### src/rtl/mips_pkg.sv
// Shared definitions for the MIPS core slice: opcode constants, memory sizing
// and the instruction-memory loader state encoding.
package mips_pkg;

    localparam int IMEM_DEPTH_DEFAULT = 128;

    localparam logic [5:0] OP_RTYPE = 6'h00;
    localparam logic [5:0] OP_J     = 6'h02;
    localparam logic [5:0] OP_JAL   = 6'h03;
    localparam logic [5:0] OP_BEQ   = 6'h04;
    localparam logic [5:0] OP_BNE   = 6'h05;
    localparam logic [5:0] OP_ADDI  = 6'h08;
    localparam logic [5:0] OP_ANDI  = 6'h0c;
    localparam logic [5:0] OP_ORI   = 6'h0d;
    localparam logic [5:0] OP_LUI   = 6'h0f;
    localparam logic [5:0] OP_LW    = 6'h23;
    localparam logic [5:0] OP_SW    = 6'h2b;

    typedef enum logic [1:0] {
        ST_IDLE  = 2'd0,
        ST_RECV  = 2'd1,
        ST_WRITE = 2'd2,
        ST_FIN   = 2'd3
    } loader_state_t;

    function automatic logic [5:0] opcode_of(input logic [31:0] instr);
        return instr[31:26];
    endfunction

endpackage

### src/rtl/word_packer.sv
// Big-endian 4-byte assembler: each accepted byte shifts in at the bottom, so
// the first byte of a word ends up in [31:24] after four accepts.
module word_packer (
    input  logic        clk,
    input  logic        reset,
    input  logic [7:0]  byte_in,
    input  logic        accept,
    input  logic        clear,
    output logic [31:0] word,
    output logic        full
);

    logic [1:0] count;

    always_ff @(posedge clk) begin
        if (reset || clear) begin
            word  <= 32'd0;
            count <= 2'd0;
        end else if (accept) begin
            word  <= {word[23:0], byte_in};
            count <= count + 2'd1;
        end
    end

    // Three bytes held: the next accept completes the word (count wraps to 0).
    assign full = (count == 2'd3);

endmodule

### src/rtl/imem_loader.sv
// Streams a program byte-by-byte into instruction memory while holding the CPU.
// Handshake: a byte transfers on a rising edge where byte_valid && byte_ready.
module imem_loader
    import mips_pkg::*;
#(
    parameter int DEPTH = IMEM_DEPTH_DEFAULT
) (
    input  logic          clk,
    input  logic          reset,
    input  logic          start,
    input  logic [7:0]    load_len,
    input  logic [7:0]    byte_in,
    input  logic          byte_valid,
    output logic          byte_ready,
    output logic          wr_en,
    output logic [31:0]   wr_addr,
    output logic [31:0]   wr_data,
    output logic          busy,
    output logic          cpu_hold,
    output logic          done,
    output logic          err,
    output loader_state_t dbg_state
);

    localparam int IDX_W = (DEPTH > 1) ? $clog2(DEPTH) : 1;

    loader_state_t    state;
    logic [7:0]       len;
    logic [IDX_W-1:0] word_idx;
    logic             err_q;

    logic [31:0]      len_ext;
    logic [31:0]      idx_ext;
    logic             len_ok;
    logic             last_word;
    logic             accept;
    logic             pk_clear;
    logic             pk_full;
    logic [31:0]      pk_word;

    assign len_ext   = {24'd0, load_len};
    assign len_ok    = (len_ext != 32'd0) && (len_ext <= 32'(DEPTH));
    assign idx_ext   = 32'(word_idx);
    assign last_word = (idx_ext == ({24'd0, len} - 32'd1));

    assign accept   = byte_valid && byte_ready;
    // Byte count restarts on every new session and after every written word.
    assign pk_clear = ((state == ST_IDLE) && start && len_ok) || (state == ST_WRITE);

    word_packer u_packer (
        .clk     (clk),
        .reset   (reset),
        .byte_in (byte_in),
        .accept  (accept),
        .clear   (pk_clear),
        .word    (pk_word),
        .full    (pk_full)
    );

    always_ff @(posedge clk) begin
        if (reset) begin
            state    <= ST_IDLE;
            len      <= 8'd0;
            word_idx <= '0;
            err_q    <= 1'b0;
        end else begin
            err_q <= 1'b0;
            case (state)
                ST_IDLE: begin
                    if (start) begin
                        if (len_ok) begin
                            len      <= load_len;
                            word_idx <= '0;
                            state    <= ST_RECV;
                        end else begin
                            err_q <= 1'b1;
                        end
                    end
                end
                ST_RECV: begin
                    if (accept && pk_full) begin
                        state <= ST_WRITE;
                    end
                end
                ST_WRITE: begin
                    if (last_word) begin
                        state <= ST_FIN;
                    end else begin
                        word_idx <= word_idx + 1'b1;
                        state    <= ST_RECV;
                    end
                end
                ST_FIN: begin
                    state <= ST_IDLE;
                end
                default: begin
                    state <= ST_IDLE;
                end
            endcase
        end
    end

    // Outputs decode straight from state; gating with reset keeps them quiet
    // during the reset cycle itself, before the state register has cleared.
    assign byte_ready = (state == ST_RECV) && !reset;
    assign wr_en      = (state == ST_WRITE) && !reset;
    assign wr_addr    = wr_en ? {idx_ext[29:0], 2'b00} : 32'd0;
    assign wr_data    = wr_en ? pk_word : 32'd0;
    assign busy       = (state != ST_IDLE) && !reset;
    assign cpu_hold   = busy;
    assign done       = (state == ST_FIN) && !reset;
    assign err        = err_q && !reset;
    assign dbg_state  = state;

endmodule

### config.mk
export PLATFORM = ihp-sg13g2
export DESIGN_NAME = imem_loader
export DESIGN_NICKNAME = d
export VERILOG_FILES = /design/src/rtl/mips_pkg.sv /design/src/rtl/word_packer.sv /design/src/rtl/imem_loader.sv
export SDC_FILE = /design/constraint.sdc
export NUM_CORES = 1
export LEC_CHECK = 0
export BUFFER_PORTS_ARGS = -buffer_cell sg13g2_buf_2
export CORE_UTILIZATION = 48
export DETAILED_ROUTE_END_ITERATION = 10
export PLACE_DENSITY_LB_ADDON = 0.3
export SLEW_MARGIN = 20
export SYNTH_ARGS = -nofsm -noshare
export SYNTH_HDL_FRONTEND = slang
export SYNTH_SLANG_ARGS = --single-unit
### constraint.sdc
create_clock -name clk -period 1.3 [get_ports clk]
set_input_delay 0.195 -clock clk [delete_from_list [all_inputs] [get_ports clk]]
set_output_delay 0.195 -clock clk [all_outputs]
set_load 0.03 [all_outputs]
* Word-level counts from Yosys, hierarchy flattened
Cells that the tools add are included.
** Storage, ports and cells
- Register bits after elaboration :: 52
** Cells by class
- Add/subtract/negate cells :: 3
- Magnitude comparators :: 1
- Eq/ne operators :: 9
- Multiplexer cells :: 12
- Bitwise gates (word level) :: 2
- Reductions and logical operators :: 21
** Operators by type and width (count)
- == test 7 x 32 -> 1 bit :: 1
- two-way mux 32 bit :: 1
- nonzero test 32 bit :: 1
- two-way mux 7 bit :: 3
- one-hot mux 7 bit (2 select lines) :: 1
- logical AND 1 bit :: 10
- two-way mux 9 bit :: 1
- subtractor 8 x 1 -> 9 bit (second input constant) :: 1
- <= comparator 8 bit (second input constant) :: 1
- two-way mux 2 bit :: 4
- != test 2 bit (second input constant) :: 4
- one-hot mux 2 bit (4 select lines) :: 1
- adder 7 x 1 -> 7 bit (second input constant) :: 1
- == test 2 bit (second input constant) :: 3
- AND reduction 3 bit :: 2
- AND reduction 4 bit :: 1
- nonzero test 2 bit :: 2
- OR reduction 3 bit :: 1
- adder 2 x 1 -> 2 bit (second input constant) :: 1
- == test 2 x 1 -> 1 bit (second input constant) :: 1
- zero test 2 bit :: 1
- logical OR 1 bit :: 2
- inverter 1 bit :: 2
- zero test 1 bit :: 1
- two-way mux 1 bit :: 1

* Longest topological paths before layout
Gate-level depths: netlist of the first run.
- Depth in word-level cells :: 6
- Gate-level depth with buffers :: 9
- Mapped depth without buffers :: 6

* Cells and area by module
Synthesis of the first run repeated with hierarchy kept, for this count alone.
** Second synthesis, totals
- Cells, all modules :: 363
- Area, all modules :: 5744.4 µm²
** By module, submodules not included
- word_packer :: times used 1, cells each 149, area each 2991.9 µm²
- imem_loader :: times used 1, cells each 214, area each 2752.4 µm²

* Worst setup path before layout of the first run
OpenSTA, ideal clock, no wires.
- Path type :: reg-to-output
- Start :: register state[1] (netlist: dbg_state[1])
- End :: output port wr_data[12]
- Data arrival time :: 1200 ps
- Data required time :: 1105 ps
- Setup slack :: -95 ps
- Cell stages (with the launch flop) :: 7
- Buffers on the path :: 2
- Path through :: dfrbpq_1 nor2b_1 nand2_1 inv_1 buf_2 buf_1 and2_1
** Between the ends
- Longest elaborated chain between the ends :: 3
** Ends and longest elaborated chain
- from (decl) :: RTL line imem_loader.sv:27 : loader_state_t state;
- from (signal assigned) :: RTL line imem_loader.sv:62 : state <= ST_IDLE;
- from (signal assigned) :: RTL line imem_loader.sv:74 : state <= ST_RECV;
- from (signal assigned) :: RTL line imem_loader.sv:82 : state <= ST_WRITE;
- == test 2 bit :: RTL line imem_loader.sv:106 : assign wr_en = (state == ST_WRITE) && !reset;
- logical AND 1 bit :: RTL line imem_loader.sv:106
- two-way mux 32 bit :: RTL line imem_loader.sv:108 : assign wr_data = wr_en ? pk_word : 32'd0;
- to (decl) :: RTL line imem_loader.sv:17 : output logic [31:0] wr_data,
Every way passes these cells.

* Worst setup path in the final report of the first run
- Start :: register len[1]
- End :: register word_idx[0]
** Between the ends
- Longest elaborated chain between the ends :: 4
** Ends and longest elaborated chain
- from (decl) :: RTL line imem_loader.sv:28 : logic [7:0] len;
- from (signal assigned) :: RTL line imem_loader.sv:72 : len <= load_len;
- subtractor 8 x 1 -> 9 bit :: RTL line imem_loader.sv:44 : assign last_word = (idx_ext == ({24'd0, len} - 32'd1));
- == test 7 x 32 -> 1 bit :: RTL line imem_loader.sv:44
- != test 2 bit (no source line)
- AND reduction 4 bit (no source line)
- to (signal assigned) :: RTL line imem_loader.sv:89 : word_idx <= word_idx + 1'b1;
- to (decl) :: RTL line imem_loader.sv:29 : logic [IDX_W-1:0] word_idx;
Every way passes these cells.
A chain may end at the register's enable or synchronous reset.

==> impl_results.html, run 1 <==
<table>
<tr><th>Metric</th><th>Value</th></tr>
<tr><th colspan="2">Power and ir drop</th></tr>
<tr><td>Pwr/cell area</td><td>between 400 and 500 nW/µm²</td></tr>
<tr><td>Combinational fraction of design power</td><td>under 10%</td></tr>
<tr><td>Maximum vdd drop</td><td>0.00599 V</td></tr>
<tr><td>Internal Power</td><td>0.00255 W</td></tr>
<tr><td>Static leakage</td><td>272 nW</td></tr>
<tr><td>Clock power share</td><td>20.2%</td></tr>
<tr><td>Fraction of power spent switching nets</td><td>around 17%</td></tr>
<tr><td>Sum of internal, switching and leakage power</td><td>0.00308 W</td></tr>
<tr><td>Share of total power in sequential cells</td><td>71.2%</td></tr>
<tr><td>Sw power</td><td>around 0.00053 W</td></tr>
<tr><th colspan="2">Critical path</th></tr>
<tr><td>Depth of the worst register-to-register path</td><td>8</td></tr>
<tr><td>Data required time at the worst endpoint</td><td>1410 ps</td></tr>
<tr><td>Critical Path Most Common Cell</td><td>sg13g2_o21ai_1</td></tr>
<tr><td>Largest incremental delay on the critical path</td><td>approximately 200 ps</td></tr>
<tr><td>Critical path cell sequence</td><td>nor4_2 &gt; nand2b_1 &gt; mux2_1 &gt; a221oi_1 &gt; buf_2 &gt; buf_1 &gt; o21ai_1 &gt; o21ai_1</td></tr>
<tr><td>Setup CP Type</td><td>reg -&gt; reg</td></tr>
<tr><td>Category of the worst setup path capture point</td><td>register</td></tr>
<tr><td>Buf+Inv Stages, Crit Path</td><td>2</td></tr>
<tr><td>Data arrival time of the worst path</td><td>1410 ps</td></tr>
<tr><td>Maximum net fanout on the critical path</td><td>6</td></tr>
<tr><td>Slowest stage cell, crit path</td><td>sg13g2_dfrbpq_2</td></tr>
<tr><td>Startpoint types</td><td>register</td></tr>
<tr><td>CP top delay family</td><td>simple AND/OR/NAND/NOR gates</td></tr>
<tr><td>Critical path depth</td><td>8</td></tr>
<tr><th colspan="2">Global route</th></tr>
<tr><td>Gr busiest metal</td><td>Metal2</td></tr>
<tr><td>Largest net degree at the start of global routing</td><td>9</td></tr>
<tr><td>Antenna violations before repair</td><td>0</td></tr>
<tr><td>Metal4 routing resource usage after global routing</td><td>0.232%</td></tr>
<tr><td>Routing usage on Metal2</td><td>about a fifth</td></tr>
<tr><td>Via count of the first global-routing pass</td><td>2864</td></tr>
<tr><td>Remaining Overflow, GRT</td><td>0</td></tr>
<tr><td>Overall global routing resource usage</td><td>7.74%</td></tr>
<tr><td>Global routing Metal3 resource utilization</td><td>approximately 12%</td></tr>
<tr><td>Global-route wire length before repair</td><td>17600 µm</td></tr>
<tr><th colspan="2">Detailed routing</th></tr>
<tr><td>Vias after detailed routing</td><td>2681</td></tr>
<tr><td>Number of DRC markers in iteration 0</td><td>153</td></tr>
<tr><td>Number of optimization iterations in the first detailed-route pass</td><td>4</td></tr>
<tr><td>Antenna Nets Post-Route</td><td>0</td></tr>
<tr><td>Wire length after detailed routing</td><td>11200 µm</td></tr>
<tr><td>Vias per inst</td><td>5.12</td></tr>
<tr><td>Final routed wire length divided by cell count</td><td>approximately 21 µm</td></tr>
<tr><td>DRC errors left</td><td>0</td></tr>
<tr><th colspan="2">Placement</th></tr>
<tr><td>Count of input and output buffers</td><td>66</td></tr>
<tr><td>Final estimated routing congestion in global placement</td><td>0.529</td></tr>
<tr><td>Count of placed standard cells including taps</td><td>504</td></tr>
<tr><td>Cell area after placement</td><td>6650 µm²</td></tr>
<tr><td>Total half-perimeter wirelength after legalization and detailed placement</td><td>9060 µm</td></tr>
<tr><th colspan="2">Hold path</th></tr>
<tr><td>Number of stages on the worst hold path</td><td>3</td></tr>
<tr><td>Classification of the worst-slack hold path</td><td>in -&gt; reg</td></tr>
<tr><th colspan="2">Clocking</th></tr>
<tr><td>H-tree depth</td><td>3</td></tr>
<tr><td>Number of buffers on the longest clock path</td><td>2</td></tr>
<tr><td>Number of buffers created by CTS</td><td>9</td></tr>
<tr><td>CTS tree</td><td>done</td></tr>
<tr><td>Root buffer selected by CTS</td><td>sg13g2_buf_4</td></tr>
<tr><td>Worst-skew pair later-pin latency</td><td>240 ps</td></tr>
<tr><td>Worst-path clk slew</td><td>about 50 ps</td></tr>
<tr><td>CTS sink cnt</td><td>52</td></tr>
<tr><th colspan="2">Timing</th></tr>
<tr><td>Post-layout minimum cycle time</td><td>1290 ps</td></tr>
<tr><td>Setup repair after global routing missed its margin</td><td>true</td></tr>
<tr><td>Final Hold Violating Endpoints</td><td>0</td></tr>
<tr><td>Number of max-fanout violations in the final report</td><td>0</td></tr>
<tr><td>Fin crit share</td><td>99.5%</td></tr>
<tr><td>Actual transition at the worst max-transition pin</td><td>157 ps</td></tr>
<tr><td>Finish-stage setup viols</td><td>0</td></tr>
<tr><td>Sum of negative setup slack</td><td>0 ps</td></tr>
<tr><td>Slew headroom</td><td>93.8%</td></tr>
<tr><td>Highest clock rate</td><td>0.773 GHz</td></tr>
<tr><td>Max-slew violations</td><td>0</td></tr>
<tr><td>Largest clock skew in the final design</td><td>slightly above 8 ps</td></tr>
<tr><th colspan="2">Floorplanning</th></tr>
<tr><td>Initial core utilization</td><td>50.2%</td></tr>
<tr><td>Die span in x</td><td>141 µm</td></tr>
<tr><td>Core area</td><td>10800 µm²</td></tr>
<tr><td>Cell Rows</td><td>27</td></tr>
<tr><td>Die extent in y</td><td>141 µm</td></tr>
<tr><td>Count of inserted tapcells</td><td>0</td></tr>
<tr><td>Floorplan die area</td><td>20000 µm²</td></tr>
<tr><td>Number of top-level design ports</td><td>92</td></tr>
<tr><th colspan="2">Final layout</th></tr>
<tr><td>Final non-filler cell area</td><td>7100 µm²</td></tr>
<tr><td>Antenna fix cells</td><td>0</td></tr>
<tr><td>Layout area overhead</td><td>30.5%</td></tr>
<tr><td>Layout cell share with drive strength beyond 1</td><td>24.2%</td></tr>
<tr><td>Post-layout net count</td><td>542</td></tr>
<tr><td>Count of placed standard cells in the final layout, fillers left out</td><td>524</td></tr>
<tr><th colspan="2">Outcome</th></tr>
<tr><td>Outcome</td><td>complete, no violations</td></tr>
<tr><th colspan="2">Yosys</th></tr>
<tr><td>Yosys reg bits</td><td>52</td></tr>
<tr><td>Part of the Yosys area used for sequential elements</td><td>a little under half</td></tr>
<tr><td>Warnings, synthesis</td><td>1</td></tr>
<tr><td>Combined area of all synthesized cells</td><td>~5400 µm²</td></tr>
<tr><td>Netlist cell types</td><td>27</td></tr>
<tr><td>Gate count after technology mapping</td><td>between 300 and 400</td></tr>
<tr><td>Avg Synthesized Cell Area</td><td>15.1 µm²</td></tr>
<tr><th colspan="2">Run</th></tr>
<tr><td>MaxCap Viol Count</td><td>0</td></tr>
</table>
## worst reg2reg max path: cells and delay by family, from the launching register on
family / cells / stage delay, ps
flops: 1 / 200
simple gates: 2 / 310
mux: 1 / 160
compound gates: 3 / 280
buf+inv: 2 / 220
## cells in the final DEF, fill, tap and decap left out, drive strengths merged, types with 4 or more instances in the layout
cell type,instances
buf,129
dfrbpq,52
nand2,75
a221oi,4
tielo,25
tiehi,52
or4,5
and2,49
o21ai,9
nand3,11
a21oi,40
nor2b,15
mux2,12
inv,10
nor2,10
xnor2,5
## state kept, by name (all words and copies together), names as in the netlist
name	count
u_packer.word	32
len	8
u_packer.count	2
word_idx	7
dbg_state	2
err_q	1
## power groups by stage
stage / Sequential (W) / Combinational [W] / Clock (W)
final: 0.00219 / 0.000264 / 0.000622
after global routing: 0.00219 / 0.000287 / 0.000691
after CTS: 0.00219 / 0.000250 / 0.000638
after global placement: 0.00222 / 0.000244 / 0
after floorplan: 0.00222 / 0.000194 / 0
after detailed placement: 0.00222 / 0.000248 / 0
## cells by family after synthesis
| kind of cell | Yosys count | synth area share [%] |
|---|---|---|
| AND/OR/NAND/NOR | 182 | 29.1 |
| AO/OA/AOI/OAI | 54 | 9.45 |
| flip-flops | 52 | 46.9 |
| buffers and inverters | 51 | 8.18 |
| multiplexers | 12 | 4.01 |
| XOR/XNOR | 8 | 2.14 |
| other | 2 | 0.267 |
## timing repair
action / 4_1_cts / 5_1_grt
pin swaps: 0 / 7
cloned: 0 / 0
setup buffers: 1 / 6
hold buffers: 0 / 0
resized for setup: 10 / 36
setup endpoints to repair: 47 / 51
## stage by stage
step / hold slack, ps / worst slack, ps / util, %
final: 119 / 6.27 / 65.5
after global placement: 283 / -66.3 / 61.4
after global routing: 99.0 / -81.5 / 65.5
after CTS: 110 / 1.60 / 63.4
after floorplan: 272 / 13.3 / -
after detailed placement: 291 / -110 / 61.4
## path summary, 6_finish.rpt
| kind | start | to | slack (ps) |
|---|---|---|---|
| min reg2reg | u_packer.word[27]$_SDFFE_PP0P_ | u_packer.word[27]$_SDFFE_PP0P_ | 300 |
| max reg2reg | len[1]$_SDFFE_PP0P_ | word_idx[0]$_SDFFE_PP0P_ | 6 |
| min | byte_in[6] | u_packer.word[6]$_SDFFE_PP0P_ | 120 |
| max | len[1]$_SDFFE_PP0P_ | word_idx[0]$_SDFFE_PP0P_ | 6 |
## metal layers
layer   part of all wire [%]  vias up  wire length, µm
Metal4                   3.5        0              395
Metal2                    52     1154             5840
Metal5                     0        -                0
Metal3                    44       76             4970
Metal1                     -     1451                -
## layout make-up
| type | instances | area [µm²] |
|---|---|---|
| clock buffer | 9 | 131 |
| clock inverter | 4 | 21.8 |
| fill | 567 | 3730 |
| inverter | 6 | 38.1 |
| multi-input combinational | 256 | 2470 |
| sequential | 52 | 2550 |
| tie | 77 | 559 |
| timing repair buffer | 120 | 1320 |
## cell usage after synthesis (all sizes together)
cell type	count	area [µm²]
a22oi	1	10.8
nor2	10	72.6
nand3b	3	38.1
dfrbpq	52	2550
xnor2	5	72.6
and2	49	445
xor2	3	43.5
nand3	11	99.8
nand2	75	544
tiehi	1	7.26
and3	3	38.1
nor4	2	43.5
tielo	1	7.26
a21oi	40	363
mux2	12	218
nor2b	15	136
or4	5	72.6
o21ai	9	81.6
or3	2	25.4
nand2b	2	18.1
a221oi	4	58.1
nand4	2	21.8
buf	45	412
nor3	3	27.2
inv	6	32.7
Note: power is estimated with default switching activity, not from simulation.
==> run 2: changes to the inputs <==
- CORE_UTILIZATION: 48 -> 54
- HOLD_SLACK_MARGIN: not set -> 0.15
- clock period: 1.3 -> 1.2 ns (I/O delays scaled with it)
==> impl_results.html, run 2 (same netlist as run 1, synthesis figures left out) <==
<table>
<tr><th>Metric</th><th>Value</th></tr>
<tr><th colspan="2">Detailed routing</th></tr>
<tr><td>Number of DRC markers in iteration 0</td><td>220</td></tr>
<tr><td>Vias after detailed routing</td><td>a little under 3000</td></tr>
<tr><td>Vias per inst</td><td>5.28</td></tr>
<tr><td>DRC errors left</td><td>0</td></tr>
<tr><td>Final routed wire length divided by cell count</td><td>22.7 µm</td></tr>
<tr><td>Wire length after detailed routing</td><td>12500 µm</td></tr>
<tr><td>Number of optimization iterations in the first detailed-route pass</td><td>5</td></tr>
<tr><td>Antenna Nets Post-Route</td><td>0</td></tr>
<tr><th colspan="2">Global route</th></tr>
<tr><td>Antenna violations before repair</td><td>0</td></tr>
<tr><td>Global-route wire length before repair</td><td>18600 µm</td></tr>
<tr><td>Remaining Overflow, GRT</td><td>0</td></tr>
<tr><td>Via count of the first global-routing pass</td><td>2904</td></tr>
<tr><td>Overall global routing resource usage</td><td>a little under a tenth</td></tr>
<tr><td>Largest net degree at the start of global routing</td><td>9</td></tr>
<tr><th colspan="2">Critical path</th></tr>
<tr><td>Start of the worst register-to-register path</td><td>len[0]$_SDFFE_PP0P_</td></tr>
<tr><td>Setup CP Type</td><td>reg -&gt; reg</td></tr>
<tr><td>Buf+Inv Stages, Crit Path</td><td>3</td></tr>
<tr><td>Start point of the critical path</td><td>len[0]$_SDFFE_PP0P_</td></tr>
<tr><td>Data arrival time of the worst path</td><td>~1400 ps</td></tr>
<tr><td>CP top delay family</td><td>simple AND/OR/NAND/NOR gates</td></tr>
<tr><td>Maximum net fanout on the critical path</td><td>8</td></tr>
<tr><td>Critical path cell sequence</td><td>nor4_2 &gt; nand2b_1 &gt; mux2_1 &gt; a221oi_1 &gt; buf_4 &gt; buf_1 &gt; inv_2 &gt; a21oi_1</td></tr>
<tr><td>Slowest stage cell, crit path</td><td>sg13g2_dfrbpq_2</td></tr>
<tr><td>Category of the worst setup path capture point</td><td>register</td></tr>
<tr><td>Data required time at the worst endpoint</td><td>1310 ps</td></tr>
<tr><td>Startpoint types</td><td>register</td></tr>
<tr><td>Largest incremental delay on the critical path</td><td>200 ps</td></tr>
<tr><th colspan="2">Power and ir drop</th></tr>
<tr><td>Maximum vdd drop</td><td>0.00482 V</td></tr>
<tr><td>Sum of internal, switching and leakage power</td><td>0.00341 W</td></tr>
<tr><td>Pwr/cell area</td><td>428 nW/µm²</td></tr>
<tr><td>Static leakage</td><td>about 190 nW</td></tr>
<tr><th colspan="2">Hold path</th></tr>
<tr><td>Hold Crit Start</td><td>reset</td></tr>
<tr><td>Classification of the worst-slack hold path</td><td>in -&gt; reg</td></tr>
<tr><th colspan="2">Floorplanning</th></tr>
<tr><td>Die extent in y</td><td>135 µm</td></tr>
<tr><td>Floorplan die area</td><td>around 18000 µm²</td></tr>
<tr><td>Number of top-level design ports</td><td>92</td></tr>
<tr><td>Initial core utilization</td><td>a little under three fifths</td></tr>
<tr><td>Cell Rows</td><td>26</td></tr>
<tr><td>Count of inserted tapcells</td><td>0</td></tr>
<tr><td>Core area</td><td>9810 µm²</td></tr>
<tr><td>Die span in x</td><td>around 140 µm</td></tr>
<tr><th colspan="2">Timing</th></tr>
<tr><td>Worst Slack Setup Final</td><td>-97.7 ps</td></tr>
<tr><td>Post-layout minimum cycle time</td><td>1300 ps</td></tr>
<tr><td>Fin crit share</td><td>108%</td></tr>
<tr><td>Finish-stage setup viols</td><td>32</td></tr>
<tr><td>Largest clock skew in the final design</td><td>roughly 10 ps</td></tr>
<tr><td>Sum of negative setup slack</td><td>-726 ps</td></tr>
<tr><td>Setup repair after global routing missed its margin</td><td>true</td></tr>
<tr><td>Max-slew violations</td><td>0</td></tr>
<tr><td>Highest clock rate</td><td>0.771 GHz</td></tr>
<tr><td>Final Hold Violating Endpoints</td><td>0</td></tr>
<tr><td>Number of max-fanout violations in the final report</td><td>0</td></tr>
<tr><td>Actual transition at the worst max-transition pin</td><td>152 ps</td></tr>
<tr><td>Final hold slack</td><td>slightly below 200 ps</td></tr>
<tr><td>Slew headroom</td><td>94.0%</td></tr>
<tr><th colspan="2">Final layout</th></tr>
<tr><td>Layout cell share with drive strength beyond 1</td><td>24.6%</td></tr>
<tr><td>Post-layout net count</td><td>567</td></tr>
<tr><td>Layout filler cell count</td><td>367</td></tr>
<tr><td>Antenna fix cells</td><td>0</td></tr>
<tr><td>Leading registers by flop count</td><td>u_packer.word: 32 flops, len: 8 flops, word_idx: 7 flops</td></tr>
<tr><td>Most common cell after layout, fill and taps aside</td><td>sg13g2_nand2_1</td></tr>
<tr><td>Layout area overhead</td><td>46.6%</td></tr>
<tr><td>Most flops, register</td><td>u_packer.word</td></tr>
<tr><td>Largest register FFs</td><td>32</td></tr>
<tr><td>Commonest cells after routing, fill and taps aside</td><td>73 x sg13g2_nand2_1, 52 x sg13g2_tiehi, 47 x sg13g2_dfrbpq_1</td></tr>
<tr><td>Final non-filler cell area</td><td>7970 µm²</td></tr>
<tr><th colspan="2">Clocking</th></tr>
<tr><td>Number of buffers created by CTS</td><td>9</td></tr>
<tr><td>Worst-path clk slew</td><td>50 ps</td></tr>
<tr><td>Number of buffers on the longest clock path</td><td>2</td></tr>
<tr><td>CTS tree</td><td>done</td></tr>
<tr><td>Root buffer selected by CTS</td><td>sg13g2_buf_4</td></tr>
<tr><td>Worst-skew pair later-pin latency</td><td>between 200 and 250 ps</td></tr>
<tr><td>CTS sink cnt</td><td>52</td></tr>
<tr><td>H-tree depth</td><td>3</td></tr>
<tr><th colspan="2">Placement</th></tr>
<tr><td>Cell area after placement</td><td>6740 µm²</td></tr>
<tr><td>Count of input and output buffers</td><td>66</td></tr>
<tr><td>Total half-perimeter wirelength after legalization and detailed placement</td><td>~9000 µm</td></tr>
<tr><td>Final estimated routing congestion in global placement</td><td>0.530</td></tr>
<tr><th colspan="2">Run</th></tr>
<tr><td>MaxCap Viol Count</td><td>0</td></tr>
<tr><th colspan="2">Outcome</th></tr>
<tr><td>Violated checks</td><td>setup timing</td></tr>
<tr><td>Outcome</td><td>finished with violations</td></tr>
</table>
## run 2: timing repair
action | in CTS | in global routing
pin swaps | 8 | 7
gates resized for setup | 74 | 39
gates cloned | 0 | 0
setup endpoints to repair | 49 | 67
setup buffers | 8 | 5
hold endpoints to repair | 9 | 1
hold buffers | 9 | 1
## run 2: power breakdown
group	internal (W)	total (W)	switching, W
combinational	0.000128	0.000310	0.000182
clock	0.000315	0.000729	0.000414
sequential	0.00236	0.00237	0.0000126
total	0.00280	0.00341	0.000609
## run 2: worst min-delay path, cell delays in order
cell	delay, ps
sg13g2_buf_2	70
sg13g2_buf_1	110
sg13g2_a21oi_1	40
## run 2: cell type report
class	count	area [µm²]	share of cell area, %
inverters	6	39.9	0.501
repair buffers	145	2150	27.0
tie cells	77	559	7.01
flip-flops and latches	52	2560	32.1
clock inverters	4	21.8	0.273
clock buffers	12	152	1.91
multi-input cells	256	2490	31.2
## run 2: worst paths after layout
path | to | slack [ps] | depth (start not counted)
setup / recovery | dbg_state[1]$_SDFFE_PP0P_ | -100 | 8
hold / removal | dbg_state[0]$_SDFFE_PP0P_ | 200 | 3
setup reg to reg | dbg_state[1]$_SDFFE_PP0P_ | -100 | 8
hold reg to reg | u_packer.word[28]$_SDFFE_PP0P_ | 300 | 2
## run 2: per-stage QoR
step | util, % | cells | setup WS [ps]
finish | 81.2 | 552 | -97.7
global route | 81.2 | 552 | -211
floorplan | - | 436 | -65.4
CTS | 78.0 | 547 | -41.4
global placement | 68.6 | 515 | -172
detailed placement | 68.6 | 515 | -216
## run 2: routing by layer
layer	wire [µm]	track usage [%]
Metal4	623	0
Metal2	6670	24.5
Metal5	11	0
Metal3	5230	13.2
==> run 3: changes to the inputs <==
- CTS_CLUSTER_DIAMETER: not set -> 30
- PLACE_DENSITY: not set -> 0.85
- PLACE_DENSITY_LB_ADDON: 0.3 -> not set
- SYNTH_HIERARCHICAL: not set -> 1
==> impl_results.html, run 3 <==
<table>
<tr><th>Metric</th><th>Value</th></tr>
<tr><th colspan="2">Detailed routing</th></tr>
<tr><td>Antenna Nets Post-Route</td><td>0</td></tr>
<tr><td>Number of optimization iterations in the first detailed-route pass</td><td>5</td></tr>
<tr><td>Final routed wire length divided by cell count</td><td>~27 µm</td></tr>
<tr><td>Vias after detailed routing</td><td>3134</td></tr>
<tr><td>Vias per inst</td><td>5.75</td></tr>
<tr><td>Wire length after detailed routing</td><td>14700 µm</td></tr>
<tr><td>DRC errors left</td><td>0</td></tr>
<tr><td>Number of DRC markers in iteration 0</td><td>between 200 and 300</td></tr>
<tr><th colspan="2">Outcome</th></tr>
<tr><td>Violated checks</td><td>setup timing</td></tr>
<tr><td>Outcome</td><td>finished with violations</td></tr>
<tr><th colspan="2">Yosys</th></tr>
<tr><td>Top-count cell post-synth</td><td>sg13g2_dfrbpq_1</td></tr>
<tr><td>Part of the Yosys area used for sequential elements</td><td>44.3%</td></tr>
<tr><td>Top flip-flop cell by instance count after synthesis</td><td>sg13g2_dfrbpq_1</td></tr>
<tr><td>Dominant cells by area after synthesis</td><td>sg13g2_dfrbpq_1 44%, sg13g2_a21oi_2 7.1%, sg13g2_nand2b_1 6.3%</td></tr>
<tr><td>Netlist cell types</td><td>34</td></tr>
<tr><td>Cell taking the most area after synthesis</td><td>sg13g2_dfrbpq_1</td></tr>
<tr><td>Warnings, synthesis</td><td>4</td></tr>
<tr><td>Combined area of all synthesized cells</td><td>5740 µm²</td></tr>
<tr><td>Gate count after technology mapping</td><td>about 360</td></tr>
<tr><td>Avg Synthesized Cell Area</td><td>15.8 µm²</td></tr>
<tr><td>Cell types with the highest counts after synthesis</td><td>52 x sg13g2_dfrbpq_1, 41 x sg13g2_nand2_1, 40 x sg13g2_nand2b_1</td></tr>
<tr><td>Yosys reg bits</td><td>52</td></tr>
<tr><td>Area share of the largest cell type after synthesis</td><td>roughly 44%</td></tr>
<tr><th colspan="2">Final layout</th></tr>
<tr><td>Commonest cells after routing, fill and taps aside</td><td>52 x sg13g2_tiehi, 50 x sg13g2_buf_8, 48 x sg13g2_dfrbpq_1</td></tr>
<tr><td>Antenna fix cells</td><td>0</td></tr>
<tr><td>Largest register FFs</td><td>32</td></tr>
<tr><td>Register area</td><td>2550 µm²</td></tr>
<tr><td>Layout filler cell count</td><td>around 330</td></tr>
<tr><td>Fraction of the core area covered by cells at the end of the flow</td><td>82.0%</td></tr>
<tr><td>Final non-filler cell area</td><td>between 8000 and 9000 µm²</td></tr>
<tr><td>Most flops, register</td><td>u_packer/word</td></tr>
<tr><td>Layout area overhead</td><td>44.1%</td></tr>
<tr><td>Layout cell share with drive strength beyond 1</td><td>31.0%</td></tr>
<tr><td>Most common cell after layout, fill and taps aside</td><td>sg13g2_tiehi</td></tr>
<tr><td>Leading registers by flop count</td><td>u_packer/word: 32 flops, len: 8 flops, word_idx: 7 flops</td></tr>
<tr><td>Area used by multi-input combinational logic</td><td>2680 µm²</td></tr>
<tr><td>Post-layout net count</td><td>563</td></tr>
<tr><th colspan="2">Clocking</th></tr>
<tr><td>CTS tree</td><td>done</td></tr>
<tr><td>Number of buffers on the longest clock path</td><td>2</td></tr>
<tr><td>Number of buffers created by CTS</td><td>9</td></tr>
<tr><td>Root buffer selected by CTS</td><td>sg13g2_buf_4</td></tr>
<tr><td>CTS sink cnt</td><td>52</td></tr>
<tr><td>Worst-path clk slew</td><td>50 ps</td></tr>
<tr><td>H-tree depth</td><td>3</td></tr>
<tr><td>Worst-skew pair later-pin latency</td><td>240 ps</td></tr>
<tr><th colspan="2">Power and ir drop</th></tr>
<tr><td>Pwr/cell area</td><td>416 nW/µm²</td></tr>
<tr><td>Maximum vdd drop</td><td>0.00337 V</td></tr>
<tr><td>Static leakage</td><td>205 nW</td></tr>
<tr><td>Sum of internal, switching and leakage power</td><td>0.00344 W</td></tr>
<tr><th colspan="2">Critical path</th></tr>
<tr><td>Start of the worst register-to-register path</td><td>word_idx[1]$_SDFFE_PP0P_</td></tr>
<tr><td>Capture point of the worst reg-to-reg path</td><td>word_idx[6]$_SDFFE_PP0P_</td></tr>
<tr><td>Setup CP Type</td><td>reg -&gt; reg</td></tr>
<tr><td>Data arrival time of the worst path</td><td>1440 ps</td></tr>
<tr><td>Startpoint types</td><td>register</td></tr>
<tr><td>Depth of the worst register-to-register path</td><td>6</td></tr>
<tr><td>Category of the worst setup path capture point</td><td>register</td></tr>
<tr><td>Data required time at the worst endpoint</td><td>1320 ps</td></tr>
<tr><td>Maximum net fanout on the critical path</td><td>4</td></tr>
<tr><td>Reg2reg setup slack</td><td>-120 ps</td></tr>
<tr><th colspan="2">Global route</th></tr>
<tr><td>Via count of the first global-routing pass</td><td>a little under 3000</td></tr>
<tr><td>Overall global routing resource usage</td><td>9.19%</td></tr>
<tr><td>Global-route wire length before repair</td><td>approximately 20000 µm</td></tr>
<tr><td>Remaining Overflow, GRT</td><td>0</td></tr>
<tr><td>Antenna violations before repair</td><td>0</td></tr>
<tr><td>Largest net degree at the start of global routing</td><td>9</td></tr>
<tr><th colspan="2">Timing</th></tr>
<tr><td>Sum of negative setup slack</td><td>-3350 ps</td></tr>
<tr><td>Actual transition at the worst max-transition pin</td><td>roughly 230 ps</td></tr>
<tr><td>Max-slew violations</td><td>0</td></tr>
<tr><td>Slew headroom</td><td>90.9%</td></tr>
<tr><td>Finish-stage setup viols</td><td>just over 70</td></tr>
<tr><td>Final Hold Violating Endpoints</td><td>0</td></tr>
<tr><td>Fin crit share</td><td>110%</td></tr>
<tr><td>Setup repair after global routing missed its margin</td><td>true</td></tr>
<tr><td>Final hold slack</td><td>240 ps</td></tr>
<tr><td>Worst Slack Setup Final</td><td>-124 ps</td></tr>
<tr><td>Highest clock rate</td><td>0.755 GHz</td></tr>
<tr><td>Post-layout minimum cycle time</td><td>1320 ps</td></tr>
<tr><td>Largest clock skew in the final design</td><td>just under 7 ps</td></tr>
<tr><td>Number of max-fanout violations in the final report</td><td>0</td></tr>
<tr><th colspan="2">Hold path</th></tr>
<tr><td>Number of stages on the worst hold path</td><td>3</td></tr>
<tr><td>Classification of the worst-slack hold path</td><td>in -&gt; reg</td></tr>
<tr><td>WHS Endpoint</td><td>len[7]$_SDFFE_PP0P_</td></tr>
<tr><td>Hold Crit Start</td><td>load_len[7]</td></tr>
<tr><th colspan="2">Floorplanning</th></tr>
<tr><td>Die span in x</td><td>138 µm</td></tr>
<tr><td>Core area</td><td>a little over 10000 µm²</td></tr>
<tr><td>Die extent in y</td><td>138 µm</td></tr>
<tr><td>Number of top-level design ports</td><td>92</td></tr>
<tr><td>Floorplan die area</td><td>19100 µm²</td></tr>
<tr><td>Count of inserted tapcells</td><td>0</td></tr>
<tr><td>Initial core utilization</td><td>56.9%</td></tr>
<tr><td>Cell Rows</td><td>26</td></tr>
<tr><th colspan="2">Placement</th></tr>
<tr><td>Final estimated routing congestion in global placement</td><td>0.549</td></tr>
<tr><td>Total half-perimeter wirelength after legalization and detailed placement</td><td>~9000 µm</td></tr>
<tr><td>Count of input and output buffers</td><td>66</td></tr>
<tr><td>Cell area after placement</td><td>approximately 6800 µm²</td></tr>
<tr><th colspan="2">Run</th></tr>
<tr><td>MaxCap Viol Count</td><td>0</td></tr>
</table>
[run 3: final cells by class]
type,count,area share [%]
clock buffers,9,1.58
flip-flops and latches,52,30.9
clock inverters,4,0.263
repair buffers,142,27.6
inverters,7,0.482
tie cells,77,6.75
multi-input cells,254,32.4
[run 3: what timing repair did]
action | in CTS | in global routing
pin swaps | 8 | 10
setup buffers | 5 | 8
endpoints found under the hold margin | 10 | 0
hold buffers | 10 | 0
endpoints found under the setup margin | 47 | 85
resized for setup | 87 | 61
cloned | 0 | 0
[run 3: layer usage]
layer / wire (µm) / track usage, % / part of all wire, %
Metal2: 7770 / 25.9 / 53
Metal4: 1510 / 0.585 / 10
Metal3: 5400 / 12.2 / 37
Metal5: 0 / 0 / 0
[run 3: critical path: stages (launching register included)]
cell	delay, ps
sg13g2_dfrbpq_1	220
sg13g2_nand3_1	200
sg13g2_nor2_1	250
sg13g2_nand3_1	180
sg13g2_a21o_1	150
sg13g2_o21ai_1	120
sg13g2_o21ai_1	80
[run 3: report_power, final]
group	total, W	internal [W]	switching [W]
Sequential	0.00237	0.00236	0.0000126
Clock	0.000685	0.000287	0.000398
Combinational	0.000380	0.000179	0.000202
Total	0.00344	0.00283	0.000612
[run 3: per-stage QoR]
stage / setup slack, ps / std cells
after floorplan: 2.06 / 437
after global placement: -175 / 511
after detailed placement: -219 / 511
after CTS: -42.0 / 538
after global routing: -171 / 545
final: -124 / 545
[run 3: worst max path at each step]
stage / from / to / slack, ps
after floorplan: load_len[0] / u_packer/word[14]$_SDFFE_PP0P_ / 2
after CTS: len[2]$_SDFFE_PP0P_ / word_idx[0]$_SDFFE_PP0P_ / -40
final: word_idx[1]$_SDFFE_PP0P_ / word_idx[6]$_SDFFE_PP0P_ / -120
after detailed placement: load_len[0] / u_packer/word[2]$_SDFFE_PP0P_ / -220
after global routing: len[6]$_SDFFE_PP0P_ / dbg_state[1]$_SDFFE_PP0P_ / -170
after global placement: load_len[0] / u_packer/word[29]$_SDFFE_PP0P_ / -180
[run 3: kinds of logic (layout without fill, tap and decap cells)]
kind of cell | Yosys count | after routing | synth area share (%)
mux | 11 | 11 | 3.47
xor+xnor | 8 | 8 | 2.02
compound gates | 58 | 58 | 12.3
buf+inv | 54 | 162 | 10.2
simple gates | 177 | 177 | 27.3
other cells | 3 | 77 | 0.379
flops | 52 | 52 | 44.3
